`src/rtl/capture_pkg.sv`:
```
// rtl/capture_pkg.sv - shared types and constants for the capture sequencer
package capture_pkg;

  localparam int         SAMPLE_W            = 14;
  localparam logic [7:0] DEFAULT_HEADER_BYTE = 8'hA5;

  typedef enum logic [2:0] {
    IDLE,
    ARMED,
    CAPTURE,
    READOUT,
    HOLDOFF
  } capture_state_t;

  typedef enum logic [1:0] {
    PH_HDR,
    PH_HI,
    PH_LO
  } byte_phase_t;

endpackage

```
`src/rtl/edge_trigger_detect.sv`:
```
// rtl/edge_trigger_detect.sv - threshold crossing detector on the live ADC stream
module edge_trigger_detect
  import capture_pkg::*;
(
  input  logic                clk,
  input  logic                rst,
  input  logic [SAMPLE_W-1:0] signal,
  input  logic [SAMPLE_W-1:0] threshold,
  input  logic                edge_sel,
  output logic                crossing
);

  logic [SAMPLE_W-1:0] prev_sample_q;
  logic [SAMPLE_W-1:0] prev_sample_d;

  always_comb begin
    prev_sample_d = signal;
  end

  always_ff @(posedge clk or posedge rst) begin
    if (rst) begin
      prev_sample_q <= '0;
    end else begin
      prev_sample_q <= prev_sample_d;
    end
  end

  always_comb begin
    crossing = 1'b0;
    if (edge_sel) begin
      crossing = (prev_sample_q >= threshold) && (signal < threshold);
    end else begin
      crossing = (prev_sample_q < threshold) && (signal >= threshold);
    end
  end

endmodule

```
`src/rtl/capture_sequencer.sv`:
```
// rtl/capture_sequencer.sv - arm/trigger/capture/readout sequencer for one waveform record
module capture_sequencer
  import capture_pkg::*;
#(
  parameter int         CAPTURE_LEN    = 500,
  parameter int         HOLDOFF_CYCLES = 1024,
  parameter logic [7:0] HEADER_BYTE    = DEFAULT_HEADER_BYTE
) (
  input  logic                clk,
  input  logic                rst,
  input  logic [SAMPLE_W-1:0] signal,
  input  logic [SAMPLE_W-1:0] threshold,
  input  logic                edgeSel,
  input  logic                autoRearm,
  input  logic                arm,
  input  logic                forceTrig,
  input  logic                abort,
  output logic                triggerOut,
  output logic [8:0]          rdAddr,
  input  logic [SAMPLE_W-1:0] rdData,
  output logic [7:0]          txData,
  output logic                txValid,
  input  logic                txReady,
  output logic                busy,
  output logic [15:0]         recordCount
);

  localparam int CNT_MAX = (CAPTURE_LEN + 1 > HOLDOFF_CYCLES) ? CAPTURE_LEN + 1 : HOLDOFF_CYCLES;
  localparam int CNT_W   = $clog2(CNT_MAX + 1);
  localparam logic [CNT_W-1:0] CAP_LAST  = CNT_W'(CAPTURE_LEN + 1);
  localparam logic [8:0]       LAST_ADDR = 9'(CAPTURE_LEN - 1);

  capture_state_t   state_q,   state_d;
  byte_phase_t      phase_q,   phase_d;
  logic [CNT_W-1:0] cnt_q,     cnt_d;
  logic [8:0]       rd_addr_q, rd_addr_d;
  logic [7:0]       tx_data_q, tx_data_d;
  logic [7:0]       lo_byte_q, lo_byte_d;
  logic             tx_valid_q, tx_valid_d;
  logic             trigger_q, trigger_d;
  logic [15:0]      rec_cnt_q, rec_cnt_d;

  logic crossing;
  logic accept;
  logic last_sample;
  logic load_next;

  edge_trigger_detect u_edge (
    .clk      (clk),
    .rst      (rst),
    .signal   (signal),
    .threshold(threshold),
    .edge_sel (edgeSel),
    .crossing (crossing)
  );

  assign accept      = tx_valid_q & txReady;
  assign last_sample = (rd_addr_q == LAST_ADDR);
  // Present the next sample's address while its predecessor's low byte is accepted,
  // so the following high byte can be loaded without a gap in txValid.
  assign load_next   = (state_q == READOUT) && accept && (phase_q == PH_LO) && !last_sample;
  assign rdAddr      = load_next ? rd_addr_q + 9'd1 : rd_addr_q;

  always_comb begin
    state_d    = state_q;
    phase_d    = phase_q;
    cnt_d      = cnt_q;
    rd_addr_d  = rd_addr_q;
    tx_data_d  = tx_data_q;
    lo_byte_d  = lo_byte_q;
    tx_valid_d = tx_valid_q;
    trigger_d  = 1'b0;
    rec_cnt_d  = rec_cnt_q;

    case (state_q)
      IDLE: begin
        if (arm) state_d = ARMED;
      end
      ARMED: begin
        if (crossing || forceTrig) begin
          state_d   = CAPTURE;
          trigger_d = 1'b1;
          cnt_d     = '0;
        end
      end
      CAPTURE: begin
        if (cnt_q == CAP_LAST) begin
          state_d   = READOUT;
          cnt_d     = '0;
          rd_addr_d = '0;
          phase_d   = PH_HDR;
        end else begin
          cnt_d = cnt_q + 1'b1;
        end
      end
      READOUT: begin
        // txValid is low in READOUT only on the entry cycle.
        if (!tx_valid_q) begin
          tx_data_d  = HEADER_BYTE;
          tx_valid_d = 1'b1;
          phase_d    = PH_HDR;
        end else if (accept) begin
          case (phase_q)
            PH_HDR: begin
              tx_data_d = {2'b00, rdData[13:8]};
              lo_byte_d = rdData[7:0];
              phase_d   = PH_HI;
            end
            PH_HI: begin
              tx_data_d = lo_byte_q;
              phase_d   = PH_LO;
            end
            default: begin
              if (last_sample) begin
                tx_valid_d = 1'b0;
                rec_cnt_d  = rec_cnt_q + 16'd1;
                state_d    = HOLDOFF;
                cnt_d      = '0;
                rd_addr_d  = '0;
                phase_d    = PH_HDR;
              end else begin
                rd_addr_d = rd_addr_q + 9'd1;
                tx_data_d = {2'b00, rdData[13:8]};
                lo_byte_d = rdData[7:0];
                phase_d   = PH_HI;
              end
            end
          endcase
        end
      end
      HOLDOFF: begin
        if ((int'(cnt_q) + 1) >= HOLDOFF_CYCLES) begin
          state_d = autoRearm ? ARMED : IDLE;
          cnt_d   = '0;
        end else begin
          cnt_d = cnt_q + 1'b1;
        end
      end
      default: state_d = IDLE;
    endcase

    if (abort) begin
      state_d    = IDLE;
      phase_d    = PH_HDR;
      cnt_d      = '0;
      rd_addr_d  = '0;
      tx_data_d  = '0;
      lo_byte_d  = '0;
      tx_valid_d = 1'b0;
      trigger_d  = 1'b0;
    end
  end

  always_ff @(posedge clk or posedge rst) begin
    if (rst) begin
      state_q    <= IDLE;
      phase_q    <= PH_HDR;
      cnt_q      <= '0;
      rd_addr_q  <= '0;
      tx_data_q  <= '0;
      lo_byte_q  <= '0;
      tx_valid_q <= 1'b0;
      trigger_q  <= 1'b0;
      rec_cnt_q  <= '0;
    end else begin
      state_q    <= state_d;
      phase_q    <= phase_d;
      cnt_q      <= cnt_d;
      rd_addr_q  <= rd_addr_d;
      tx_data_q  <= tx_data_d;
      lo_byte_q  <= lo_byte_d;
      tx_valid_q <= tx_valid_d;
      trigger_q  <= trigger_d;
      rec_cnt_q  <= rec_cnt_d;
    end
  end

  assign triggerOut  = trigger_q;
  assign txData      = tx_data_q;
  assign txValid     = tx_valid_q;
  assign recordCount = rec_cnt_q;
  assign busy        = (state_q != IDLE) && (state_q != ARMED);

endmodule

```
`config.mk`:
```
export PLATFORM = ihp-sg13g2
export DESIGN_NAME = capture_sequencer
export DESIGN_NICKNAME = d
export VERILOG_FILES = /design/src/rtl/capture_pkg.sv /design/src/rtl/edge_trigger_detect.sv /design/src/rtl/capture_sequencer.sv
export SDC_FILE = /design/constraint.sdc
export NUM_CORES = 1
export LEC_CHECK = 0
export ABC_AREA = 1
export ABC_CLOCK_PERIOD_IN_PS = 2150
export BUFFER_PORTS_ARGS = -buffer_cell sg13g2_buf_2
export CAP_MARGIN = 20
export CORE_AREA = 18 18 193 109
export DETAILED_ROUTE_END_ITERATION = 16
export DIE_AREA = 0 0 211 127
export PLACE_DENSITY = 0.73
export SLEW_MARGIN = 20
export SYNTH_ARGS = -nofsm -noshare
export SYNTH_HDL_FRONTEND = slang
export SYNTH_SLANG_ARGS = --single-unit
```
`constraint.sdc`:
```
create_clock -name clk -period 2.15 [get_ports clk]
set_clock_uncertainty 0.05 [all_clocks]
set_input_delay 0.1075 -clock clk [delete_from_list [all_inputs] [get_ports clk]]
set_output_delay 0.1075 -clock clk [all_outputs]
set_load 0.01 [all_outputs]
```
After elaboration in Yosys (flattened, before gate mapping)

Index checks and enable logic that the tools add are counted.

Register bits: 73
Input bits: 50
Output and inout port bits: 36
Logic and storage cells: 124

$add $sub $neg: 4
Magnitude comparators: 5
Equality and inequality tests: 22
Mux-type cells: 57
Bitwise logic cells: 2
Reduce and logical (&&, ||, !) cells: 24

Operators by type and width:

| cell                                                                | count |
|---|---|
| two-way mux 11 bit                                                  | 8 |
| two-way mux 8 bit                                                   | 10 |
| two-way mux 9 bit                                                   | 7 |
| case mux 11 bit (4 select lines)                                    | 1 |
| case mux 8 bit (2 select lines)                                     | 2 |
| greater-or-equal comparator 14 bit                                  | 2 |
| less-than comparator 14 bit                                         | 2 |
| two-way mux 3 bit                                                   | 9 |
| inequality test 3 bit, second input constant                        | 8 |
| case mux 9 bit (2 select lines)                                     | 1 |
| adder 16 x 1 -> 16 bit, second input constant                       | 1 |
| case mux 3 bit (5 select lines)                                     | 1 |
| AND reduction 5 bit                                                 | 3 |
| adder 11 x 1 -> 12 bit, second input constant                       | 1 |
| greater-or-equal comparator 12 x 11 -> 1 bit, second input constant | 1 |
| two-way mux 1 bit                                                   | 12 |
| adder 11 x 1 -> 11 bit, second input constant                       | 1 |
| equality test 11 x 9 -> 1 bit, second input constant                | 1 |
| adder 9 x 1 -> 9 bit, second input constant                         | 1 |
| equality test 9 bit, second input constant                          | 1 |
| two-way mux 2 bit                                                   | 4 |
| case mux 2 bit (2 select lines)                                     | 2 |
| AND reduction 8 bit                                                 | 1 |
| equality test 3 x 2 -> 1 bit, second input constant                 | 2 |
| other kinds (22)                                                    | 32 |

Logic depth before layout (Yosys ltp)

Gate-level depths: netlist (run 1).

Word-level depth: 7
Depth in mapped cells: 23
Mapped depth without buffers: 22

Modules after synthesis

From an unflattened synthesis (run 1), not the netlist that was laid out.

Cells, all modules: 502
Area total of the unflattened synthesis: 7295.4 um2

Modules (own cells, without submodules):

| module              | times used | cells each | area each (um2) | sequential area each (um2) |
|---|---|---|---|---|
| capture_sequencer   | 1          | 369        | 5544.8          | 2890.3 |
| edge_trigger_detect | 1          | 133        | 1750.7          | 685.8 |

Worst setup path before layout (run 1)

OpenSTA, ideal clock, no wires.

Kind: reg-to-reg
Start point: register u_edge.prev_sample_q[2]
End point: register cnt_q[0]
Library setup time: 118 ps
Arrival time: 1301 ps
Required time: 1982 ps
Path slack: 682 ps
Stages on the path, launching flop included: 22
Path buffers: 1
Period minus slack after synthesis: 1468 ps
Cell sequence: dfrbpq_1 xnor2_1 nand3_1 nand2_2 nand2_2 nand2_2 nand2_2 nand2_2 nand2_2 nand2_2 nand2_2 nand2_2 nand2_2 nand2_2 nand2_2 nor2_2 nor2b_2 nand3_1 nand3_1 buf_8 nand2_2 nand2_2

Longest elaborated chain between the ends: 6
Elaborated cells on any way between the ends: 8
Classes of those cells: order compare (2); eq/ne (1); mux (1); reduce/logical (4)

Ends and longest elaborated chain:

| item                                                                                     | line                                                 | text |
|---|---|---|
| start, declared                                                                          | edge_trigger_detect.sv:13                            | `logic [SAMPLE_W-1:0] prev_sample_q;` |
| start signal, assigned                                                                   | edge_trigger_detect.sv:24                            | `prev_sample_q <= prev_sample_d;` |
| less-than comparator 14 bit / greater-or-equal comparator 14 bit (equally long branches) | edge_trigger_detect.sv:33, edge_trigger_detect.sv:31 |  |
| logical AND 1 bit (on tied branches)                                                     | edge_trigger_detect.sv:33, edge_trigger_detect.sv:31 |  |
| two-way mux 1 bit (*)                                                                    | edge_trigger_detect.sv:30                            | `if (edge_sel) begin` |
| logical OR 1 bit (*)                                                                     | capture_sequencer.sv:80                              | `if (crossing \|\| forceTrig) begin` |
| inequality test 3 bit (no source line) (*)                                               | --                                                   |  |
| AND reduction 6 bit (no source line) (*)                                                 | --                                                   |  |
| end signal, assigned                                                                     | capture_sequencer.sv:168                             | `cnt_q <= cnt_d;` |
| end, declared                                                                            | capture_sequencer.sv:35                              | `logic [CNT_W-1:0] cnt_q, cnt_d;` |

Mark *: on every way between the ends. The rest lies on a longest branch, timed or not.
A chain may end at the register's enable or synchronous reset.

Worst setup path after layout (run 1)

Start point: input signal[3]
End point: register cnt_q[1]

Longest elaborated chain between the ends: 6
Elaborated cells on any way between the ends: 8
Classes of those cells: order compare (2); eq/ne (1); mux (1); reduce/logical (4)

Ends and longest elaborated chain:

| item                                                                                     | line                                                 | text |
|---|---|---|
| start, declared                                                                          | capture_sequencer.sv:11                              | `input logic [SAMPLE_W-1:0] signal,` |
| greater-or-equal comparator 14 bit / less-than comparator 14 bit (equally long branches) | edge_trigger_detect.sv:33, edge_trigger_detect.sv:31 |  |
| logical AND 1 bit (on tied branches)                                                     | edge_trigger_detect.sv:33, edge_trigger_detect.sv:31 |  |
| two-way mux 1 bit (*)                                                                    | edge_trigger_detect.sv:30                            |  |
| logical OR 1 bit (*)                                                                     | capture_sequencer.sv:80                              |  |
| inequality test 3 bit (no source line) (*)                                               | --                                                   |  |
| AND reduction 6 bit (no source line) (*)                                                 | --                                                   |  |

Marked as above.

==> metrics.md, run 1 <==
| Metric | Value |
|---|---|
| Status | finished, violations left |
| Failing checks | fanout limit |
| Max clock buf depth | 2 |
| Power Density | a little over 400 nW/um2 |
| Fill count | ~800 |
| GPL Wtd Cong | between 0.4 and 0.5 |
| CTS tree | done |
| # rows | 23 |
| Routed len/inst | between 20 and 25 um |
| Max-fanout violation count | 1 |
| Clock sinks | between 70 and 80 |
| Most frequent cells in the layout | buf_2, inv_1, dfrbpq_1 |
| Number of vias per cell | approximately 5.4 |
| Metal2 Routed Length | between 7000 and 8000 um |
| Share of cells above drive strength 1 | 28.3% |
| Fin nets | approximately 710 |
| Largest net degree at the start of global routing | 17 |
| Max cap viols | 0 |
| RSZ-0062 raised after global routing | false |
| DRT iter0 DRCs | ~170 |
| Antenna violations before repair | 0 |
| N_diodes | 0 |
| Total GRT Usage | under 10% |
| HPWL Detailed | about 11000 um |
| Worst-path clk slew | around 0.03 ns |
| Worst-path fanout max | 8 |
| Yosys cell types | 33 |
| Slew Viols, Final | 0 |
| Num CTS Buffers | 17 |
| DR vias | roughly 3600 |
| Most common cell on crit path | nand2_2 |
| Ys flop type | dfrbpq_1 |
| Hold Crit Class | primary input to flip-flop |
| Worst Setup Start Kind | primary input |
| Root Buffer | buf_8 |
| Clk Latency, worst-skew pair | between 0.2 and 0.3 ns |
| First drt pass iteration count | 4 |
| Synthesized area per cell | around 15 um2 |
| Hold Fails Final Rpt | 0 |
| Starting Density | between 40% and 50% |
| WS Path Type | primary input to flip-flop |
| Die area | 26800 um2 |
| WP data required | between 2 and 2.5 ns |
| Setup TNS | 0 ns |
| Crit path capture type | flip-flop |
| Lkg Pwr | around 430 nW |
| Port bufs | 85 |
| CTS H-tree depth | 4 |
| DR WL Metal4 | between 200 and 250 um |
| Register Area | ~3600 um2 |
| Critical path's largest stage delay | about 0.36 ns |
| Power, Total | ~0.0039 W |
| Syn_nets | 566 |
| Slew @ Worst Pin | ~0.45 ns |
| Synth Register Bits | 73 |
| Area delta synth->final | 26.6% |
| Ports | 86 |
| Gr ovfl total | 0 |
| Vias in the first global route | ~3700 |
| CP bufs+invs | 4 |
| Critical path's top delay family | simple AND/OR/NAND/NOR gates |
| DRT antenna net count | 0 |
| Max VDD drop | roughly 4.5 mV |
| Core area | between 15000 and 20000 um2 |
| WP data arrival | between 2 and 2.5 ns |
| DRC | 0 |
| Seq/Total Area, Yosys | a little under half |
| Period utilization | about nine tenths |
| Multi-input gate area | between 3000 and 4000 um2 |
| Die Wd | roughly 210 um |
| Synth Instances | around 520 |
| First-pass GRT wire length | between 20000 and 25000 um |
| Peak Freq | between 500 and 600 MHz |
| Total wire length | between 10000 and 15000 um |
| Commonest non-fill, non-tap cell in the layout | buf_2 |
| Metal3 wire length | about 5600 um |
| CP max stage cell | dlygate4sd3_1 |
| Endpoints failing setup | 0 |
| Cells along the critical path | dlygate4sd3_1 -> buf_2 -> nor2_2 -> inv_1 -> a21oi_2 -> nand2_1 -> nand2_2 -> nand2_2 -> nand2_2 -> nand2_2 -> nand2_2 -> nand2_2 -> nand2_2 -> nand2_2 -> nand2_2 -> nand3_1 -> nor2_2 -> nor2b_2 -> nand3_1 -> nand3_1 -> buf_2 -> nand2_2 -> nand2_2 |
| Die height | 127 um |
| Slew margin rel. | 82.2% |
| Well tap count | 0 |
| Syn Std Cell Area | between 7000 and 8000 um2 |
| Ys Warns | 1 |
| Min Clock Period, post-route | between 1.5 and 2 ns |
## registers in the layout (all words and copies together), names as in the netlist
| signal | count |
|---|---|
| phase_q | 2 |
| cnt_q | 11 |
| txData | 8 |
| txValid | 1 |
| rd_addr_q | 9 |
| state_q | 3 |
| recordCount | 16 |
| lo_byte_q | 8 |
| u_edge.prev_sample_q | 14 |
| triggerOut | 1 |
## layer usage
| metal | GRT usage (%) | up-vias | part of all wire [%] |
|---|---|---|---|
| Metal5 | 0 | - | 0 |
| Metal4 | 0.0686 | 0 | 1.7 |
| Metal3 | 10.7 | 48 | 41 |
| Metal2 | 18.9 | 1557 | 57 |
| Metal1 | - | 1980 | - |
## cell usage after synthesis, types with 2 or more instances
library cell	number	share of area, %
a21o_1	2	0.34
a21oi_1	27	3.3
a21oi_2	4	0.77
a22oi_1	6	0.87
buf_1	4	0.39
buf_4	2	0.39
dfrbpq_1	73	48
inv_1	67	4.9
inv_2	12	1.2
inv_4	6	0.87
nand2_1	56	5.4
nand2_2	46	6.7
nand2b_1	6	0.73
nand3_1	34	4.1
nand4_1	4	0.58
nor2_1	53	5.1
nor2_2	7	1.0
nor2b_1	18	2.2
nor2b_2	3	0.51
nor3_1	9	1.1
nor3_2	3	0.65
nor4_1	4	0.58
o21ai_1	38	4.6
xnor2_1	17	3.3
xor2_1	7	1.4
## timing repair
| item | in CTS | in global routing |
|---|---|---|
| hold endpoints to repair | 23 | 0 |
| setup buffers | 0 | 0 |
| hold buffers | 23 | 0 |
| gates resized for setup | 0 | 0 |
## worst paths after layout
kind                                    startpoint           end  slack, ns  depth (start not counted)
min reg2reg                               cnt_q[6]      cnt_q[6]       0.24                          2
max                                      signal[3]      cnt_q[1]       0.25                         23
min                                          abort    state_q[0]       0.03                          3
min in group asynchronous                      rst  lo_byte_q[4]       0.13                          2
max in group asynchronous                      rst  lo_byte_q[7]       1.42                          4
max reg2reg                u_edge.prev_sample_q[2]      cnt_q[1]       0.32                         21
## report_power, final
part / internal [W] / total, W / switching (W)
sequential: 0.00192 / 0.00196 / 0.0000381
combinational: 0.000169 / 0.000416 / 0.000247
clock: 0.00112 / 0.00157 / 0.000452
## stage by stage
step / utilization [%] / std cells / setup WS, ns / hold WS [ns] / instance area (um2)
4_1_cts: 62.6 / 661 / 0.262 / 0.0177 / 9510
5_1_grt: 62.6 / 661 / 0.0785 / 0.0307 / 9510
2_1_floorplan: - / 516 / 0.514 / 0.0897 / 7510
3_5_place_dp: 54.9 / 614 / 0.314 / 0.159 / 8340
6_report: 62.6 / 661 / 0.253 / 0.0320 / 9510
3_3_place_gp: 54.9 / 614 / 0.382 / 0.159 / 8340
## cell type report
cell class                      instances  area share (%)
Clock inverter                          7           0.401
Multi-Input combinational cell        349            34.8
Inverter                               86            5.63
Timing Repair Buffer                  129            13.7
Sequential cell                        73            37.6
Clock buffer                           17            7.88
## worst min-delay path, stage by stage
cell    delay (ns)
buf_2         0.07
nor3_1        0.05
a21o_1        0.11
## logic make-up (layout without fill, tap and decap cells)
group,count (synthesis),count (layout),synth area share (%)
and+or+nand+nor,248,248,29.6
xor gates and xnor gates,24,24,4.64
DFF,73,73,47.6
buffers and inverters,94,239,8.34
AOI/OAI and AO/OA,77,77,9.83
(Power assumes the default switching activity.)
==> inputs of run 2 (changes only) <==
--- a/config.mk
+++ b/config.mk
@@ -9,10 +9,11 @@
 export ABC_CLOCK_PERIOD_IN_PS = 2150
 export BUFFER_PORTS_ARGS = -buffer_cell sg13g2_buf_2
 export CAP_MARGIN = 20
-export CORE_AREA = 18 18 193 109
+export CORE_AREA = 18 18 211 118
 export DETAILED_ROUTE_END_ITERATION = 16
-export DIE_AREA = 0 0 211 127
-export PLACE_DENSITY = 0.73
+export DIE_AREA = 0 0 229 136
+export GPL_TIMING_DRIVEN = 0
+export PLACE_DENSITY = 0.62
 export SLEW_MARGIN = 20
 export SYNTH_ARGS = -nofsm -noshare
 export SYNTH_HDL_FRONTEND = slang
==> run 2 against run 1 <==
Largest power group unchanged. Clock power about the same. Sequential power hardly changed. Maximum frequency decreased by 1.7%. Sequential share of layout area is 0.38 points lower. Die area increased by 16%. Total power grew 1.4%. Utilization down 12 points. Critical path depth stayed put. The run still ends with fanout limit unresolved. Flip-flop and latch count is the same.
==> metrics.md, run 2 (same netlist as run 1, synthesis figures left out) <==
| Metric | Value |
|---|---|
| HPWL Detailed | roughly 12000 um |
| Worst-path fanout max | 8 |
| DRC | 0 |
| Peak Freq | about 520 MHz |
| Total wire length | ~15000 um |
| Design area | roughly 9600 um2 |
| Status | finished, violations left |
| Max cap viols | 0 |
| Hold Crit Class | primary input to flip-flop |
| WS Path Type | primary input to flip-flop |
| Worst Hold Path EP | txData[3] |
| Slew Viols, Final | 0 |
| Period utilization | 89.8% |
| GPL Wtd Cong | roughly 0.5 |
| Share of cells above drive strength 1 | between 20% and 30% |
| Place WS | between 0.15 and 0.2 ns |
| Final Util | 50.8% |
| Worst Setup Start Kind | primary input |
| First drt pass iteration count | 4 |
| Number of vias per cell | roughly 5.5 |
| WP data arrival | roughly 2.1 ns |
| Area delta synth->final | 27.9% |
| Hold Crit Start | rdData[11] |
| Ports | 86 |
| Clk Latency, worst-skew pair | 0.30 ns |
| Max FFs per register | 16 |
| DRT antenna net count | 0 |
| Fin worst setup slack | 0.220 ns |
| Hold Path Stages | 5 |
| CP max stage cell | dlygate4sd3_1 |
| Max VDD drop | ~5.2 mV |
| Min Clock Period, post-route | about 1.9 ns |
| Die area | 31100 um2 |
| First-pass GRT wire length | about 24000 um |
| Lkg Pwr | between 600 and 700 nW |
| Worst-path clk slew | approximately 0.03 ns |
| Placed cell areas | about 8400 um2 |
| Cells along the critical path | dlygate4sd3_1 -> buf_2 -> nor2b_1 -> a21oi_2 -> nand2_1 -> nand2_2 -> nand2_2 -> nand2_2 -> nand2_2 -> nand2_2 -> nand2_2 -> nand2_2 -> nand2_2 -> nand2_2 -> nand3_1 -> nor2_2 -> nor2b_2 -> nand3_1 -> nand3_1 -> buf_8 -> buf_2 -> nand2_2 -> nand2_2 |
| Placed insts | between 600 and 700 |
| Starting Density | between 30% and 40% |
| Slew margin rel. | between 80% and 90% |
| RSZ-0062 raised after global routing | false |
| Launch point of the worst path | signal[2] |
| Crit path capture type | flip-flop |
| Commonest non-fill, non-tap cell in the layout | buf_2 |
| R2R Path Start | cnt_q[4] |
| Port bufs | 84 |
| Vias in the first global route | 3938 |
| Die height | approximately 140 um |
| Die Wd | between 200 and 250 um |
| Root Buffer | buf_8 |
| Power Density | approximately 420 nW/um2 |
| WHS | between 0.03 and 0.04 ns |
| Max clock buf depth | 2 |
| DRT iter0 DRCs | ~190 |
| Endpoints failing setup | 0 |
| WP data required | 2.27 ns |
| Largest net degree at the start of global routing | 17 |
| Most common cell on crit path | nand2_2 |
| CTS H-tree depth | 4 |
| Core area | around 19000 um2 |
| Total GRT Usage | under 10% |
| Critical path's largest stage delay | roughly 0.35 ns |
| R2r setup slk | roughly 0.27 ns |
| Well tap count | 0 |
| CTS tree | done |
| Failing checks | fanout limit |
| Num CTS Buffers | 17 |
| Fin nets | 713 |
| Gr ovfl total | 0 |
| DR vias | 3652 |
| Reg2reg path depth | 11 |
| Final instance count without filler cells | 668 |
| Routed len/inst | 22.5 um |
| Worst r2r dst | rd_addr_q[5] |
| Most frequent cells in the layout | buf_2, inv_1, dfrbpq_1 |
| Max-fanout violation count | 1 |
| Clock sinks | 73 |
| N_diodes | 0 |
| # rows | 26 |
| Antenna violations before repair | 0 |
| Hold Fails Final Rpt | 0 |
| Slew @ Worst Pin | between 0.2 and 0.3 ns |
-- run 2: cell count changes in the layout (fill, tap and decap cells not counted) --
cell           change
buf_4              +2
nor3_2             +1
buf_8              +1
buf_1              +4
nor3_1             -1
buf_2              -1
dlygate4sd3_1      +1
-- run 2: worst max path at each step --
stage | to | slack, ns | cells past startpoint
5_1_grt | rd_addr_q[5] | 0.04 | 11
3_3_place_gp | u_edge.prev_sample_q[1] | -0.09 | 2
3_5_place_dp | cnt_q[9] | 0.16 | 24
2_1_floorplan | cnt_q[0] | 0.51 | 1
4_1_cts | rdAddr[7] | 0.08 | 9
6_report | cnt_q[4] | 0.22 | 23
-- run 2: area by class of cell --
cell class	instances	area, um2
Fill cell	1124	9310
Sequential cell	73	3580
Inverter	86	535
Buffer	8	90.7
Timing Repair Buffer	128	1300
Clock buffer	17	749
Clock inverter	7	38.1
Multi-Input combinational cell	349	3310
-- run 2: critical path, delay by kind of cell --
| kind | cells | cell delay, ns |
|---|---|---|
| AO/OA/AOI/OAI | 1 | 0.07 |
| buffers and inverters | 4 | 0.69 |
| AND/OR/NAND/NOR | 18 | 1.17 |
-- run 2: metrics by stage --
| step | TNS, ns | power, W |
|---|---|---|
| after floorplan | 0 | 0.00223 |
| final | 0 | 0.00400 |
| after detailed placement | 0 | 0.00240 |
| after global placement | -5.60 | 0.00238 |
| after CTS | 0 | 0.00403 |
| after global routing | 0 | 0.00415 |
-- run 2: per-layer routing --
metal   part of all wire, %  vias to the layer above  wire length, um  GRT usage [%]
Metal1                    -                     1993                -              -
Metal3                   50                       39             7540           12.3
Metal2                   48                     1620             7280           14.6
Metal5                    0                        -                0              0
Metal4                  1.3                        0              197              0
-- run 2: what timing repair did --
| action | CTS | global route |
|---|---|---|
| endpoints found under the hold margin | 23 | 0 |
| hold buffers | 24 | 0 |
| endpoints found under the setup margin | 0 | 15 |
| setup buffers | 0 | 0 |
| gates resized for setup | 0 | 2 |
-- run 2: where the power goes --
| group | internal (W) | switching (W) | total [W] |
|---|---|---|---|
| Sequential | 0.00192 | 0.0000419 | 0.00196 |
| Combinational | 0.000190 | 0.000257 | 0.000448 |
| Clock | 0.00112 | 0.000470 | 0.00159 |
==> inputs of run 3 (changes only) <==
--- a/config.mk
+++ b/config.mk
@@ -9,11 +9,11 @@
 export ABC_CLOCK_PERIOD_IN_PS = 2150
 export BUFFER_PORTS_ARGS = -buffer_cell sg13g2_buf_2
 export CAP_MARGIN = 20
-export CORE_AREA = 18 18 211 118
+export CORE_AREA = 18 18 183 104
 export DETAILED_ROUTE_END_ITERATION = 16
-export DIE_AREA = 0 0 229 136
+export DIE_AREA = 0 0 201 122
 export GPL_TIMING_DRIVEN = 0
-export PLACE_DENSITY = 0.62
+export PLACE_DENSITY = 0.81
 export SLEW_MARGIN = 20
 export SYNTH_ARGS = -nofsm -noshare
 export SYNTH_HDL_FRONTEND = slang
==> run 3 against run 2 <==
The run still ends with fanout limit unresolved. Maximum frequency fell by 0.32%. Routed wire length increased by 4.9%. Global-route usage grew 2.1 points. Non-clock buffer count grew 1. Utilization is 19 points higher. Setup slack lost 0.0062 ns. Critical path depth increased by 1.
==> metrics.md, run 3 (same netlist as run 1, synthesis figures left out) <==
| Metric | Value |
|---|---|
| Status | finished, violations left |
| Failing checks | fanout limit |
| Setup TNS | 0 ns |
| Max VDD drop | ~4.1 mV |
| Critical path's top delay family | simple AND/OR/NAND/NOR gates |
| Gr ovfl total | 0 |
| Vias in the first global route | a little over 4000 |
| HPWL Detailed | approximately 12000 um |
| Max cap viols | 0 |
| Antenna violations before repair | 0 |
| Hold Crit Start | rdData[9] |
| R2r setup slk | between 0.2 and 0.3 ns |
| DRT antenna net count | 0 |
| Most common cell on crit path | nand2_2 |
| Commonest non-fill, non-tap cell in the layout | buf_2 |
| Num CTS Buffers | 17 |
| Total GRT Usage | under 10% |
| DR WL Metal4 | 454 um |
| Port bufs | 84 |
| Hold Path Stages | 5 |
| Slew margin rel. | between 80% and 90% |
| Hold Fails Final Rpt | 0 |
| Max FFs per register | 16 |
| Critical path's largest stage delay | ~0.37 ns |
| Hold Crit Class | primary input to flip-flop |
| Place WS | between 0.15 and 0.2 ns |
| Root Buffer | buf_8 |
| Slew @ Worst Pin | about 0.30 ns |
| Fin nets | 714 |
| WS Path Type | primary input to flip-flop |
| Die height | approximately 120 um |
| Well tap count | 0 |
| Metal2 Routed Length | ~7900 um |
| Max-fanout violation count | 1 |
| Clk Latency, worst-skew pair | 0.30 ns |
| Register Area | between 3000 and 4000 um2 |
| Starting Density | 54.8% |
| Final Util | between 70% and 80% |
| RSZ-0062 raised after global routing | false |
| GPL Wtd Cong | around 0.5 |
| N_diodes | 0 |
| Endpoints failing setup | 0 |
| Routed len/inst | 23.5 um |
| WP data arrival | approximately 2.1 ns |
| First-pass GRT wire length | ~25000 um |
| Lkg Pwr | about 330 nW |
| Share of cells above drive strength 1 | around 28% |
| Multi-input gate area | between 3000 and 4000 um2 |
| Crit path capture type | flip-flop |
| Max clock buf depth | 2 |
| CP max stage cell | dlygate4sd3_1 |
| First drt pass iteration count | 4 |
| CTS H-tree depth | 4 |
| Period utilization | 90.0% |
| Post-CTS Setup Bufs | 0 |
| Cells along the critical path | dlygate4sd3_1 -> buf_2 -> nor2_1 -> nand2_1 -> nand3_1 -> nand2_1 -> nand2_2 -> nand2_2 -> nand2_2 -> nand2_2 -> nand2_2 -> nand2_2 -> nand2_2 -> nand2_2 -> nand2_2 -> nand3_1 -> nor2_2 -> nor2b_2 -> nand3_1 -> nand3_1 -> buf_8 -> buf_2 -> nand2_2 -> nand2_2 |
| WHS | between 0.03 and 0.04 ns |
| WP data required | ~2.3 ns |
| Worst-path clk slew | 0.03 ns |
| Slew Viols, Final | 0 |
| Peak Freq | around 520 MHz |
| DR vias | about 3800 |
| DRC | 0 |
| Number of vias per cell | between 5 and 6 |
| Worst-path fanout max | 8 |
| Core area | between 10000 and 15000 um2 |
| Largest net degree at the start of global routing | 17 |
| Total wire length | roughly 16000 um |
| Fin worst setup slack | about 0.21 ns |
| DRT iter0 DRCs | 183 |
| CTS tree | done |
| Clock sinks | 73 |
| Fill count | ~630 |
| Min Clock Period, post-route | 1.94 ns |
| Worst Setup Start Kind | primary input |
| Worst r2r dst | rd_addr_q[4] |
| Power, Total | 0.00401 W |
| # rows | 22 |
| Metal3 wire length | 7390 um |
| CP bufs+invs | 4 |
| Die area | 24500 um2 |
| Power Density | 417 nW/um2 |
| Ports | between 80 and 90 |
| R2R Path Start | cnt_q[4] |
| Most frequent cells in the layout | buf_2, inv_1, dfrbpq_1 |
| Die Wd | 201 um |
| Area delta synth->final | 28.0% |
| Cell depth of the worst setup path | 24 |
| Reg2reg path depth | 11 |
| Worst Hold Path EP | txData[1] |
[run 3: worst max path at each step]
stage / from / endpoint
CTS: rd_addr_q[0] / rdAddr[0]
floorplan: rst / cnt_q[0]
detailed placement: threshold[1] / cnt_q[0]
finish: signal[0] / cnt_q[0]
global route: signal[0] / cnt_q[2]
global placement: rst / u_edge.prev_sample_q[1]
[run 3: per-layer routing]
metal	global-route usage (%)	part of all wire [%]
Metal2	20.7	50
Metal3	15.1	47
Metal4	0.132	2.9
Metal5	0	0
[run 3: repair_timing]
item	in CTS	in global routing
endpoints found under the setup margin	0	15
hold buffers	24	0
endpoints found under the hold margin	23	0
gates resized for setup	0	2
[run 3: power breakdown]
group / switching (W) / internal [W]
registers: 0.0000430 / 0.00192
logic: 0.000265 / 0.000191
clock network: 0.000470 / 0.00112
[run 3: through the flow]
stage / instances / cell area, um2
CTS: 669 / 9600
global placement: 600 / 8270
global route: 669 / 9610
detailed placement: 621 / 8420
floorplan: 516 / 7510
finish: 669 / 9610
[run 3: cell type report]
| type | count | area share [%] |
|---|---|---|
| Buffer | 8 | 0.944 |
| Clock buffer | 17 | 7.80 |
| Inverter | 86 | 5.57 |
| Sequential cell | 73 | 37.2 |
| Multi-Input combinational cell | 349 | 34.5 |
| Clock inverter | 7 | 0.396 |
| Timing Repair Buffer | 129 | 13.6 |
[run 3: worst reg2reg max path: cells and delay by family (launching register included)]
kind | cells | stage delay [ns]
flops | 1 | 0.19
buf+inv | 3 | 0.32
compound gates | 3 | 0.46
simple gates | 5 | 0.72
